<file path="src/rtl/al_pkg.sv">
// Shared constants and types for the auto-load engine: word format, widths,
// default limits and the state encoding.
package al_pkg;

  localparam int unsigned LAST_BIT        = 15;
  localparam int unsigned ADDR_LSB        = 0;
  localparam int unsigned ADDR_W          = 8;
  localparam int unsigned DATA_W          = 16;
  localparam int unsigned CNT_W           = 7;
  localparam int unsigned WAIT_W          = 10;
  localparam int unsigned STATE_W         = 3;
  localparam int unsigned WAIT_TMO_DEF    = 1023;
  localparam int unsigned MAX_ENTRIES_DEF = 64;

  typedef enum logic [STATE_W-1:0] {
    ST_IDLE    = 3'd0,
    ST_RD_ADDR = 3'd1,
    ST_RD_DATA = 3'd2,
    ST_WRITE   = 3'd3,
    ST_FINISH  = 3'd4
  } al_state_e;

  // One register-bus write as assembled from an address/data word pair.
  typedef struct packed {
    logic [ADDR_W-1:0] addr;
    logic [DATA_W-1:0] data;
  } reg_wr_t;

endpackage

</file>
<file path="src/rtl/al_load_engine.sv">
// Auto-load responder: drains the PROM-fed FWFT FIFO as address/data pairs
// and replays them as front-end configuration register writes.
module al_load_engine
  import al_pkg::*;
#(
  parameter int unsigned WAIT_TMO    = WAIT_TMO_DEF,
  parameter int unsigned MAX_ENTRIES = MAX_ENTRIES_DEF
) (
  input  logic               CLK,
  input  logic               EOS,
  input  logic               AL_START,
  output logic               AL_DONE,
  output logic               AL_ERR,
  input  logic [DATA_W-1:0]  FIFO_DATA,
  input  logic               FIFO_EMPTY,
  output logic               FIFO_RD,
  output logic               REG_WE,
  output logic [ADDR_W-1:0]  REG_ADDR,
  output logic [DATA_W-1:0]  REG_DATA,
  output logic [CNT_W-1:0]   ENTRY_CNT,
  output logic [STATE_W-1:0] AL_STATE
);

  al_state_e         state_q, state_d;
  logic              start_q;
  logic              done_q, done_d;
  logic              err_q, err_d;
  logic              we_q, we_d;
  reg_wr_t           wr_q, wr_d;
  logic              last_q, last_d;
  logic [CNT_W-1:0]  cnt_q, cnt_d;
  logic [WAIT_W-1:0] wait_q, wait_d;
  logic              rd_c;
  logic              start_edge_c;

  // Address-word bits between the address field and LAST carry no meaning.
  logic unused_addr_bits;
  assign unused_addr_bits = ^FIFO_DATA[LAST_BIT-1:ADDR_LSB+ADDR_W];

  assign start_edge_c = AL_START & ~start_q;

  always_ff @(posedge CLK or negedge EOS) begin
    if (!EOS) begin
      state_q <= ST_IDLE;
      start_q <= 1'b0;
      done_q  <= 1'b0;
      err_q   <= 1'b0;
      we_q    <= 1'b0;
      wr_q    <= '0;
      last_q  <= 1'b0;
      cnt_q   <= '0;
      wait_q  <= '0;
    end else begin
      state_q <= state_d;
      start_q <= AL_START;
      done_q  <= done_d;
      err_q   <= err_d;
      we_q    <= we_d;
      wr_q    <= wr_d;
      last_q  <= last_d;
      cnt_q   <= cnt_d;
      wait_q  <= wait_d;
    end
  end

  always_comb begin
    state_d = state_q;
    done_d  = done_q;
    err_d   = err_q;
    we_d    = 1'b0;
    wr_d    = wr_q;
    last_d  = last_q;
    cnt_d   = cnt_q;
    wait_d  = wait_q;
    rd_c    = 1'b0;

    // A dropped request wins over every other decision and silences the FIFO.
    if (state_q != ST_IDLE && !AL_START) begin
      state_d = ST_IDLE;
    end else begin
      case (state_q)
        ST_IDLE: begin
          if (start_edge_c) begin
            done_d  = 1'b0;
            err_d   = 1'b0;
            cnt_d   = '0;
            wait_d  = '0;
            state_d = ST_RD_ADDR;
          end
        end
        ST_RD_ADDR: begin
          if (!FIFO_EMPTY) begin
            rd_c        = 1'b1;
            wr_d.addr   = FIFO_DATA[ADDR_LSB +: ADDR_W];
            last_d      = FIFO_DATA[LAST_BIT];
            wait_d      = '0;
            state_d     = ST_RD_DATA;
          end else if (wait_q == WAIT_W'(WAIT_TMO)) begin
            err_d   = 1'b1;
            state_d = ST_FINISH;
          end else begin
            wait_d = wait_q + WAIT_W'(1);
          end
        end
        ST_RD_DATA: begin
          if (!FIFO_EMPTY) begin
            rd_c      = 1'b1;
            wr_d.data = FIFO_DATA;
            wait_d    = '0;
            state_d   = ST_WRITE;
          end else if (wait_q == WAIT_W'(WAIT_TMO)) begin
            err_d   = 1'b1;
            state_d = ST_FINISH;
          end else begin
            wait_d = wait_q + WAIT_W'(1);
          end
        end
        ST_WRITE: begin
          we_d  = 1'b1;
          cnt_d = cnt_q + CNT_W'(1);
          if (last_q) begin
            state_d = ST_FINISH;
          end else if (cnt_d == CNT_W'(MAX_ENTRIES)) begin
            err_d   = 1'b1;
            state_d = ST_FINISH;
          end else begin
            state_d = ST_RD_ADDR;
          end
        end
        ST_FINISH: begin
          done_d  = 1'b1;
          state_d = ST_IDLE;
        end
        default: state_d = ST_IDLE;
      endcase
    end
  end

  assign FIFO_RD   = rd_c;
  assign AL_DONE   = done_q;
  assign AL_ERR    = err_q;
  assign REG_WE    = we_q;
  assign REG_ADDR  = wr_q.addr;
  assign REG_DATA  = wr_q.data;
  assign ENTRY_CNT = cnt_q;
  assign AL_STATE  = state_q;

endmodule

</file>
<file path="config.mk">
export PLATFORM = asap7
export DESIGN_NAME = al_load_engine
export DESIGN_NICKNAME = d
export VERILOG_FILES = /design/src/rtl/al_pkg.sv /design/src/rtl/al_load_engine.sv
export SDC_FILE = /design/constraint.sdc
export NUM_CORES = 1
export LEC_CHECK = 0
export BUFFER_PORTS_ARGS = -buffer_cell BUFx3_ASAP7_75t_R
export CELL_PAD_IN_SITES_DETAIL_PLACEMENT = 1
export CELL_PAD_IN_SITES_GLOBAL_PLACEMENT = 1
export CORE_UTILIZATION = 47
export CORNER = WC
export CTS_CLUSTER_DIAMETER = 8
export CTS_CLUSTER_SIZE = 8
export DETAILED_ROUTE_END_ITERATION = 6
export PLACE_DENSITY_LB_ADDON = 0.25
export SYNTH_ARGS = -nofsm -noshare
export SYNTH_HDL_FRONTEND = slang
export SYNTH_SLANG_ARGS = --single-unit
</file>
<file path="constraint.sdc">
# times in ps, capacitances in fF
create_clock -name CLK -period 1500 [get_ports CLK]
set_input_delay 450 -clock CLK [delete_from_list [all_inputs] [get_ports CLK]]
set_output_delay 450 -clock CLK [all_outputs]
set_load 10 [all_outputs]
</file>
==> impl_metrics.tcl, run 1 <==
set metrics [dict create \
    synth_top_area_share_pct 51.1 \
    min_path_type "reg -> reg" \
    path_buf_inv 4 \
    first_pass_iters 2 \
    dieWidth_um 10.8 \
    numCtsBuffers 5 \
    clk_latency_ps 85 \
    cp.arrival_ps 867 \
    min_path_cells 1 \
    status "completed" \
    via_count 2565 \
    worstPathMaxFanout 17 \
    relSlewSlack_pct 30.1 \
    fin_area_um2 44.9 \
    clk_pin_slew_worst_paths_ps 69 \
    whs_endpoint "wait_q[9]" \
    critPathLaunchType "input pin" \
    areaGrowthSynthToFinish_pct 23.6 \
    routed_wl_um 682 \
    power_density_nw_per_um2 1960 \
    synth_cell_types 33 \
    grt_max_degree 50 \
    viasPerCell 6.14 \
    grt_usage_pct 7.66 \
    hold_viol 0 \
    r2r_cells 5 \
    irDropWorstVdd_mv 0.544 \
    fin_crit_sh_pct 87.8 \
    whs_ps 85.4 \
    max_freq_mhz 759 \
    hp-start "wait_q[9]" \
    slowest_stage "AND5x1" \
    start_util_pct 48.1 \
    htreeDepth 2 \
    die_y_um 10.8 \
    io_pins 58 \
    r2r_slack_ps 934 \
    ys_top_cells_by_area "DFFASRHQNx1, AO21x1, AND2x2" \
    grt_overflow 0 \
    grt_pass1_wl_um 1140 \
    nNetsFinal 373 \
    setup_viol 0 \
    worst_pin_slew_ps 224 \
    seqCellArea_um2 18.6 \
    avgSynthCellArea_um2 0.144 \
    wire_per_inst_um 1.63 \
    dieArea_um2 117 \
    rr_startpoint "wait_q[0]" \
    io_buffers 57 \
    coreArea_um2 75.6 \
    skew_ps 8.61 \
    path_cells "BUFx3 > INVx1 > AND5x1 > INVx1 > NAND2x1 > BUFx3" \
    cts_sinks 49 \
    busiest_layer "M2" \
    cp_top_family "buffers and inverters" \
    drc_errors 0 \
    layoutNonFillerInstCount 418 \
    nFillCells 594 \
    dp.cells 410 \
    syn-cell-area_um2 36.3 \
    max_cap_violations 0 \
    fin_crit_ps 1317 \
    drv_slew 0 \
    drive_gt1_share_pct 34.7 \
    synth_seq_area_share_pct 51.1 \
    crit_required_ps 1050 \
    max_stage_delay_ps 132 \
    drtAntennaViolNets 0 \
    clockBufferDepth 2 \
    yosys_warnings 1 \
    multiInputGateArea_um2 14.7 \
    tns_ps 0 \
    synth.ff_latch_count 49 \
    cts-root-buf "BUFx2" \
    pre_cts_slack_ps 183 \
    critical_path_class "in -> out" \
    p_leak_nw 486 \
    rsz0062_at_grt "false" \
    dpl_cell_area_um2 44.3 \
    rows 32 \
    first_global_vias 2511 \
    setup_slack_ps 183 \
    cts_hold_buffers 0 \
    diodes 0 \
    yosysTopAreaCell "DFFASRHQNx1" \
    drt_iter0_markers 55 \
    end_kind "output pin" \
    hpwl_um 517 \
    place_congestion 0.546 \
    cts_tree "built" \
    cts_setup_buffers 0 \
    globalRoutem4Util_pct 4.14 \
    use_m3_pct 15.0 \
    use_m2_pct 16.4 \
    syn_inst 252 \
    r2r-end "wait_q[4]" \
    ctsResizeCount 0 \
]
cells in the final DEF, fill, tap and decap left out:
cell         netlist  final
AND2x2            22     22
AND2x6             1      1
AND3x1             6      6
AND4x1             4      4
AND5x1             1      1
AO21x1            23     23
AO32x1             2      2
AOI211x1           2      2
AOI21x1            8      8
BUFx2              8      7
BUFx3              2     57
DFFASRHQNx1       49     49
INVx1             43     43
INVx2              2      2
INVx3              0      1
INVx5              0      1
NAND2x1           14     14
NAND3x1            2      2
NOR2x1             5      5
NOR2x2             1      1
NOR3x1             1      1
OA211x2            3      3
OA21x2            17     17
OA31x2             1      1
OAI21x1            8      8
OR2x2              4      4
OR2x4              1      1
OR3x1              7      7
OR4x1              6      6
OR4x2              3      3
OR5x1              1      1
TIEHIx1            1     49
XNOR2x2            1      1
XOR2x2             1      1
cell usage after synthesis, drive strengths merged:
cell,n
NOR3,1
TIEHI,1
NOR2,6
NAND3,2
DFFASRHQN,49
OR4,9
OA211,3
AND3,6
NAND2,14
AOI21,8
AO21,23
OAI21,8
BUF,12
OR2,5
AO32,2
AND4,4
XNOR2,1
INV,45
AND5,1
XOR2,1
OA31,1
AOI211,2
OA21,17
OR3,7
AND2,23
OR5,1
report_power, final:
part / switching [mW] / internal (mW)
clock: 0.00976 / 0.00384
combinational: 0.0267 / 0.0136
sequential: 0.00405 / 0.0298
stage by stage:
stage	total power, mW	util, %
6_report	0.0883	59.5
5_1_grt	0.0912	59.5
4_1_cts	0.0890	59.5
3_5_place_dp	0.0756	58.6
3_3_place_gp	0.0752	58.6
2_1_floorplan	0.0655	-
kinds of logic (layout without fill, tap and decap cells):
family,count (synthesis),count (layout),share of synthesized area (%)
AO/OA/AOI/OAI,64,64,18.6
XOR/XNOR,2,2,0.882
buffers and inverters,57,111,8.38
flip-flops,49,49,51.1
other,1,49,0.120
AND/OR/NAND/NOR,79,79,20.9
how the worst max path moves through the flow:
stage	startpoint	endpoint	slack, ps	depth (start not counted)
floorplan	FIFO_EMPTY	FIFO_RD	319	5
global placement	FIFO_EMPTY	FIFO_RD	184	6
detailed placement	FIFO_EMPTY	FIFO_RD	183	6
CTS	FIFO_EMPTY	FIFO_RD	181	6
global route	FIFO_EMPTY	FIFO_RD	157	6
finish	FIFO_EMPTY	FIFO_RD	183	6
cell type report:
class                      instances  share of cell area (%)
multi-input combinational        145                    32.7
clock inverter                     2                   0.389
timing repair buffer              58                    11.3
inverter                          45                    4.45
clock buffer                       6                   0.973
tie                               49                    4.77
tap                               64                    4.15
sequential                        49                    41.3
routing by layer:
| layer | wire [um] | up-vias |
|---|---|---|
| M1 | - | 972 |
| M3 | 321 | 139 |
| M7 | 0 | - |
| M2 | 260 | 1429 |
| M6 | 0 | 0 |
| M4 | 76 | 25 |
| M5 | 24 | 0 |
registers in the layout (all words and copies together), names as in the netlist:
| signal | cells |
|---|---|
| REG_WE | 1 |
| AL_DONE | 1 |
| start_q | 1 |
| ENTRY_CNT | 7 |
| AL_ERR | 1 |
| REG_ADDR | 8 |
| wait_q | 10 |
| AL_STATE | 3 |
| REG_DATA | 16 |
| last_q | 1 |
No activity file was read; power rests on OpenSTA's default activity.
==> run 2, diff against run 1 <==
Settings changed: ABC_AREA set to 1, CORE_UTILIZATION 47 to 48, MAX_ROUTING_LAYER set to M5.
==> run 2 against run 1 <==
Compared with the run above:
- critical path depth unchanged
- worst hold slack got worse by 2.7 ps
- routed wire length increased by 12%
- sequential power increased by 5%
- first-iteration DRC count increased by 47%
- area after synthesis increased by 8.5%
- critical path type unchanged
- critical endpoint unchanged
- largest cell class unchanged
==> impl_metrics.tcl, run 2 <==
set metrics [dict create \
    synth_most_common_cell "INVx1" \
    synth_comb_area_leader "simple AND/OR/NAND/NOR gates" \
    start_util_pct 49.1 \
    worstPathMaxFanout 19 \
    min_path_type "reg -> reg" \
    pre_cts_slack_ps 262 \
    grt_overflow 0 \
    dieWidth_um 11.1 \
    setup_slack_ps 262 \
    grt_max_degree 50 \
    routed_wl_um 762 \
    rsz0062_at_grt "false" \
    critPathLaunch "FIFO_EMPTY" \
    path_buf_inv 3 \
    clk_latency_ps 87 \
    grt_usage_pct 10.3 \
    diodes 0 \
    drv_slew 0 \
    coreArea_um2 80.4 \
    fin_crit_sh_pct 82.5 \
    fin_area_um2 48.5 \
    yosys_warnings 1 \
    syn_inst 288 \
    htreeDepth 2 \
    crit_required_ps 1050 \
    r2r_slack_ps 950 \
    drt_iter0_markers 81 \
    dieArea_um2 122 \
    power_density_nw_per_um2 2150 \
    path_cells "BUFx3 > INVx1 > OA21x2 > AND2x2 > AO21x1 > BUFx3" \
    synthArstFlopShare_pct 100 \
    end_kind "output pin" \
    hold_viol 0 \
    irDropWorstVdd_mv 0.741 \
    hp-start "AL_ERR" \
    first_global_vias 2721 \
    slowest_stage "AND2x2" \
    cts_sinks 49 \
    crit_end "FIFO_RD" \
    avgSynthCellArea_um2 0.137 \
    synth_compound_area_share_pct 20.6 \
    clk_pin_slew_worst_paths_ps 72 \
    synthAdderAreaFrac_pct 0 \
    wire_per_inst_um 1.66 \
    die_y_um 11.1 \
    nFillCells 640 \
    r2r_cells 8 \
    cp_top_family "compound AO/OA/AOI/OAI gates" \
    numCtsBuffers 5 \
    ctsResizeCount 0 \
    fin_crit_ps 1238 \
    r2r-end "wait_q[7]" \
    drc_errors 0 \
    ys_top_cells_by_count "INVx1, DFFASRHQNx1, AO21x1, NOR2x1, AND3x1" \
    p_leak_nw 501 \
    setup_viol 0 \
    first_pass_iters 2 \
    relSlewSlack_pct 29.8 \
    status "completed" \
    worstSetupPathDepth 6 \
    yosys.area_share.simple_pct 22.0 \
    io_buffers 57 \
    synth_seq_area_share_pct 47.1 \
    critPathLaunchType "input pin" \
    cp.arrival_ps 788 \
    crit_top_cell "BUFx3" \
    syn-cell-area_um2 39.4 \
    rows 33 \
    cts_hold_buffers 0 \
    place_congestion 0.553 \
    grt_pass1_wl_um 1260 \
    final_common_cell "BUFx3" \
    drtAntennaViolNets 0 \
    cts_setup_buffers 0 \
    synth_cell_types 29 \
    max_freq_mhz 808 \
    whs_ps 82.7 \
    dp.cells 452 \
    drive_gt1_share_pct 25.6 \
    synth_xor_area_share_pct 1.63 \
    worst_pin_slew_ps 225 \
    ys_top_cells_by_area "DFFASRHQNx1, AO21x1, NOR2x1" \
    critical_path_class "in -> out" \
    largest_register_ffs 16 \
    areaGrowthSynthToFinish_pct 23.0 \
    fin_util_pct 60.3 \
    max_stage_delay_ps 102 \
    tns_ps 0 \
    max_cap_violations 0 \
    yosysTopAreaCell "DFFASRHQNx1" \
    synth_top_area_share_pct 47.1 \
    viasPerCell 5.98 \
    final_cell_mix "BUFx3, INVx1, DFFASRHQNx1, TIEHIx1, AO21x1" \
    ys.flop_type "DFFASRHQNx1" \
    nNetsFinal 413 \
    cts_tree "built" \
    io_pins 58 \
    finalPower_mw 0.104 \
    synth.ff_latch_count 49 \
    via_count 2749 \
    skew_ps 9.94 \
    clockBufferDepth 2 \
    dpl_cell_area_um2 47.7 \
    rr_startpoint "AL_STATE[2]" \
    cts-root-buf "BUFx2" \
    hpwl_um 592 \
    layoutNonFillerInstCount 460 \
]
==> run 2: worst min path at each step <==
stage | endpoint | slack, ps | depth (start not counted)
4_1_cts | AL_ERR | 84 | 1
3_3_place_gp | AL_ERR | 85 | 1
3_5_place_dp | AL_ERR | 88 | 1
2_1_floorplan | AL_ERR | 82 | 1
5_1_grt | AL_ERR | 88 | 1
6_report | AL_ERR | 83 | 1
==> run 2: area by class of cell <==
| type | instances | area (um^2) | area share, % |
|---|---|---|---|
| multi-input combinational | 173 | 17.4 | 35.9 |
| timing repair buffer | 59 | 5.13 | 10.6 |
| tap | 66 | 1.92 | 3.97 |
| clock inverter | 2 | 0.204 | 0.421 |
| clock buffer | 6 | 0.569 | 1.17 |
| sequential | 49 | 18.6 | 38.3 |
| inverter | 56 | 2.52 | 5.20 |
| tie | 49 | 2.14 | 4.42 |
==> run 2: power by group <==
| group | internal (mW) | total [mW] | switching, mW |
|---|---|---|---|
| logic | 0.0160 | 0.0526 | 0.0362 |
| registers | 0.0318 | 0.0357 | 0.00383 |
| clock network | 0.00565 | 0.0159 | 0.0103 |
| total | 0.0534 | 0.104 | 0.0503 |
==> run 2: kinds of logic (layout without fill, tap and decap cells) <==
| group | after synthesis | count (layout) |
|---|---|---|
| and+or+nand+nor | 91 | 91 |
| AOI/OAI and AO/OA | 78 | 78 |
| buffers and inverters | 65 | 123 |
| DFF | 49 | 49 |
| xor gates and xnor gates | 4 | 4 |
| other | 1 | 49 |
==> run 2: per-layer routing <==
layer	wire [um]	vias to the layer above	part of all wire (%)	track usage [%]
M4	45	36	5.9	2.00
M5	25	0	3.3	2.08
M2	296	1524	39	17.2
M6	0	0	0	-
M3	394	118	52	17.0
M1	-	1071	-	-
M7	0	-	0	-
==> run 3, diff against run 2 <==
Settings changed: ABC_AREA 1 to 0, CORE_UTILIZATION 48 to 44.
Clock period 1500 ps to 1180 ps, I/O delays scaled along.
==> run 3 against run 2 <==
Compared with the run above:
- die area up 0.47%
- final cell count fell by 8.7%
- sequential cell count is the same
- sequential share of layout area grew 2.9 points
- register-to-register slack lost 320 ps
- clock skew decreased by 0.90 ps
- count of clock-buffer cells in the layout did not move
==> impl_metrics.tcl, run 3 (synthesized netlist as in run 1, its figures left out) <==
set metrics [dict create \
    clk_pin_slew_worst_paths_ps 67 \
    r2r-end "wait_q[4]" \
    final_cell_mix "BUFx3, DFFASRHQNx1, TIEHIx1, INVx1, AO21x1" \
    cts-root-buf "BUFx2" \
    fin_area_um2 45.1 \
    min_path_type "reg -> reg" \
    largest_register_ffs 16 \
    diodes 0 \
    wl_m2_um 283 \
    worst_pin_slew_ps 220 \
    grt_max_degree 50 \
    areaGrowthSynthToFinish_pct 24.1 \
    p_leak_nw 489 \
    setup_viol 0 \
    drc_errors 0 \
    first_pass_iters 3 \
    relSlewSlack_pct 31.2 \
    cts_hold_buffers 0 \
    numCtsBuffers 5 \
    fin_crit_ps 1006 \
    critical_path_class "in -> out" \
    dpl_cell_area_um2 44.5 \
    dieWidth_um 11.1 \
    grt_overflow 0 \
    cts_sinks 49 \
    internal_power_mw 0.0617 \
    skew_ps 9.04 \
    end_kind "output pin" \
    drive_gt1_share_pct 34.7 \
    hpwl_um 521 \
    clk_latency_ps 84 \
    comb_power_share_pct 45.7 \
    dieArea_um2 123 \
    dp.cells 413 \
    pwr-share-clk_pct 16.2 \
    max_cap_violations 0 \
    cts_tree "built" \
    switchingPower_mw 0.0507 \
    clockBufferDepth 2 \
    worstPathMaxFanout 17 \
    grt_pass1_wl_um 1160 \
    rsz0062_at_grt "false" \
    whs_ps 85.7 \
    io_buffers 57 \
    max_freq_mhz 994 \
    cts_setup_buffers 0 \
    highest_layer "M5" \
    seq_power_share_pct 38.1 \
    htreeDepth 2 \
    coreArea_um2 80.4 \
    wl_m3_um 323 \
    ctsResizeCount 0 \
    pre_cts_slack_ps 175 \
    viasPerCell 6.04 \
    cp.arrival_ps 652 \
    irDropWorstVdd_mv 0.611 \
    rr_startpoint "wait_q[0]" \
    tns_ps 0 \
    first_global_vias 2495 \
    routed_wl_um 693 \
    io_pins 58 \
    hold_viol 0 \
    setup_slack_ps 174 \
    via_count 2538 \
    layoutNonFillerInstCount 420 \
    drv_slew 0 \
    fin_crit_sh_pct 85.2 \
    final_common_cell "BUFx3" \
    drtAntennaViolNets 0 \
    r2r_slack_ps 628 \
    critPathLaunchType "input pin" \
    nNetsFinal 374 \
    drt_iter0_markers 52 \
    wire_per_inst_um 1.65 \
    die_y_um 11.1 \
    wl_m4_um 60 \
    start_util_pct 45.2 \
    rows 33 \
    place_congestion 0.577 \
    crit_end "FIFO_RD" \
    r2r_cells 5 \
    status "completed" \
    power_density_nw_per_um2 2500 \
    grt_usage_pct 9.50 \
    switching_share_pct 44.9 \
    crit_required_ps 826 \
    critPathLaunch "FIFO_EMPTY" \
]
[run 3: cell types whose count changed in the layout (fill, tap and decap cells not counted), moves of 9 or more]
cell / change
NOR2x1: -24
OA21x2: +9
AND2x2: +16
AND3x1: -16
OAI21x1: -9
AO21x1: -13
[run 3: worst min path at each step]
stage	startpoint	to	cells past startpoint
floorplan	wait_q[9]	wait_q[9]	1
global placement	wait_q[9]	wait_q[9]	1
detailed placement	wait_q[9]	wait_q[9]	1
CTS	wait_q[9]	wait_q[9]	1
global route	wait_q[9]	wait_q[9]	1
finish	wait_q[9]	wait_q[9]	1
[run 3: layer usage]
| metal | global-route usage (%) | vias up |
|---|---|---|
| M2 | 17.0 | 1387 |
| M1 | - | 973 |
| M5 | 2.42 | 0 |
| M7 | - | - |
| M4 | 2.73 | 30 |
| M3 | 13.7 | 148 |
| M6 | - | 0 |
[run 3: final cells by class]
cell class	count	area (um^2)
clock inverter	1	0.0729
fill	598	35.3
timing repair buffer	59	5.13
tie	49	2.14
tap	66	1.92
inverter	45	2.00
multi-input combinational	145	14.7
sequential	49	18.6
clock buffer	6	0.569
[run 3: worst max-delay path, stage by stage]
cell	delay (ps)
BUFx3	29
INVx1	26
AND5x1	70
INVx1	77
NAND2x1	37
BUFx3	54
[run 3: metrics by stage]
stage	util, %	total power [mW]
floorplan	-	0.0832
global placement	55.3	0.0954
detailed placement	55.3	0.0959
CTS	56.1	0.114
global route	56.1	0.117
finish	56.1	0.113
[run 3: power by group through the flow]
stage,registers [mW],logic (mW),clock network (mW)
after floorplan,0.0427,0.0405,0
after global placement,0.0439,0.0515,0
after detailed placement,0.0439,0.0519,0
after CTS,0.0431,0.0520,0.0186
after global routing,0.0436,0.0535,0.0198
final,0.0430,0.0516,0.0183
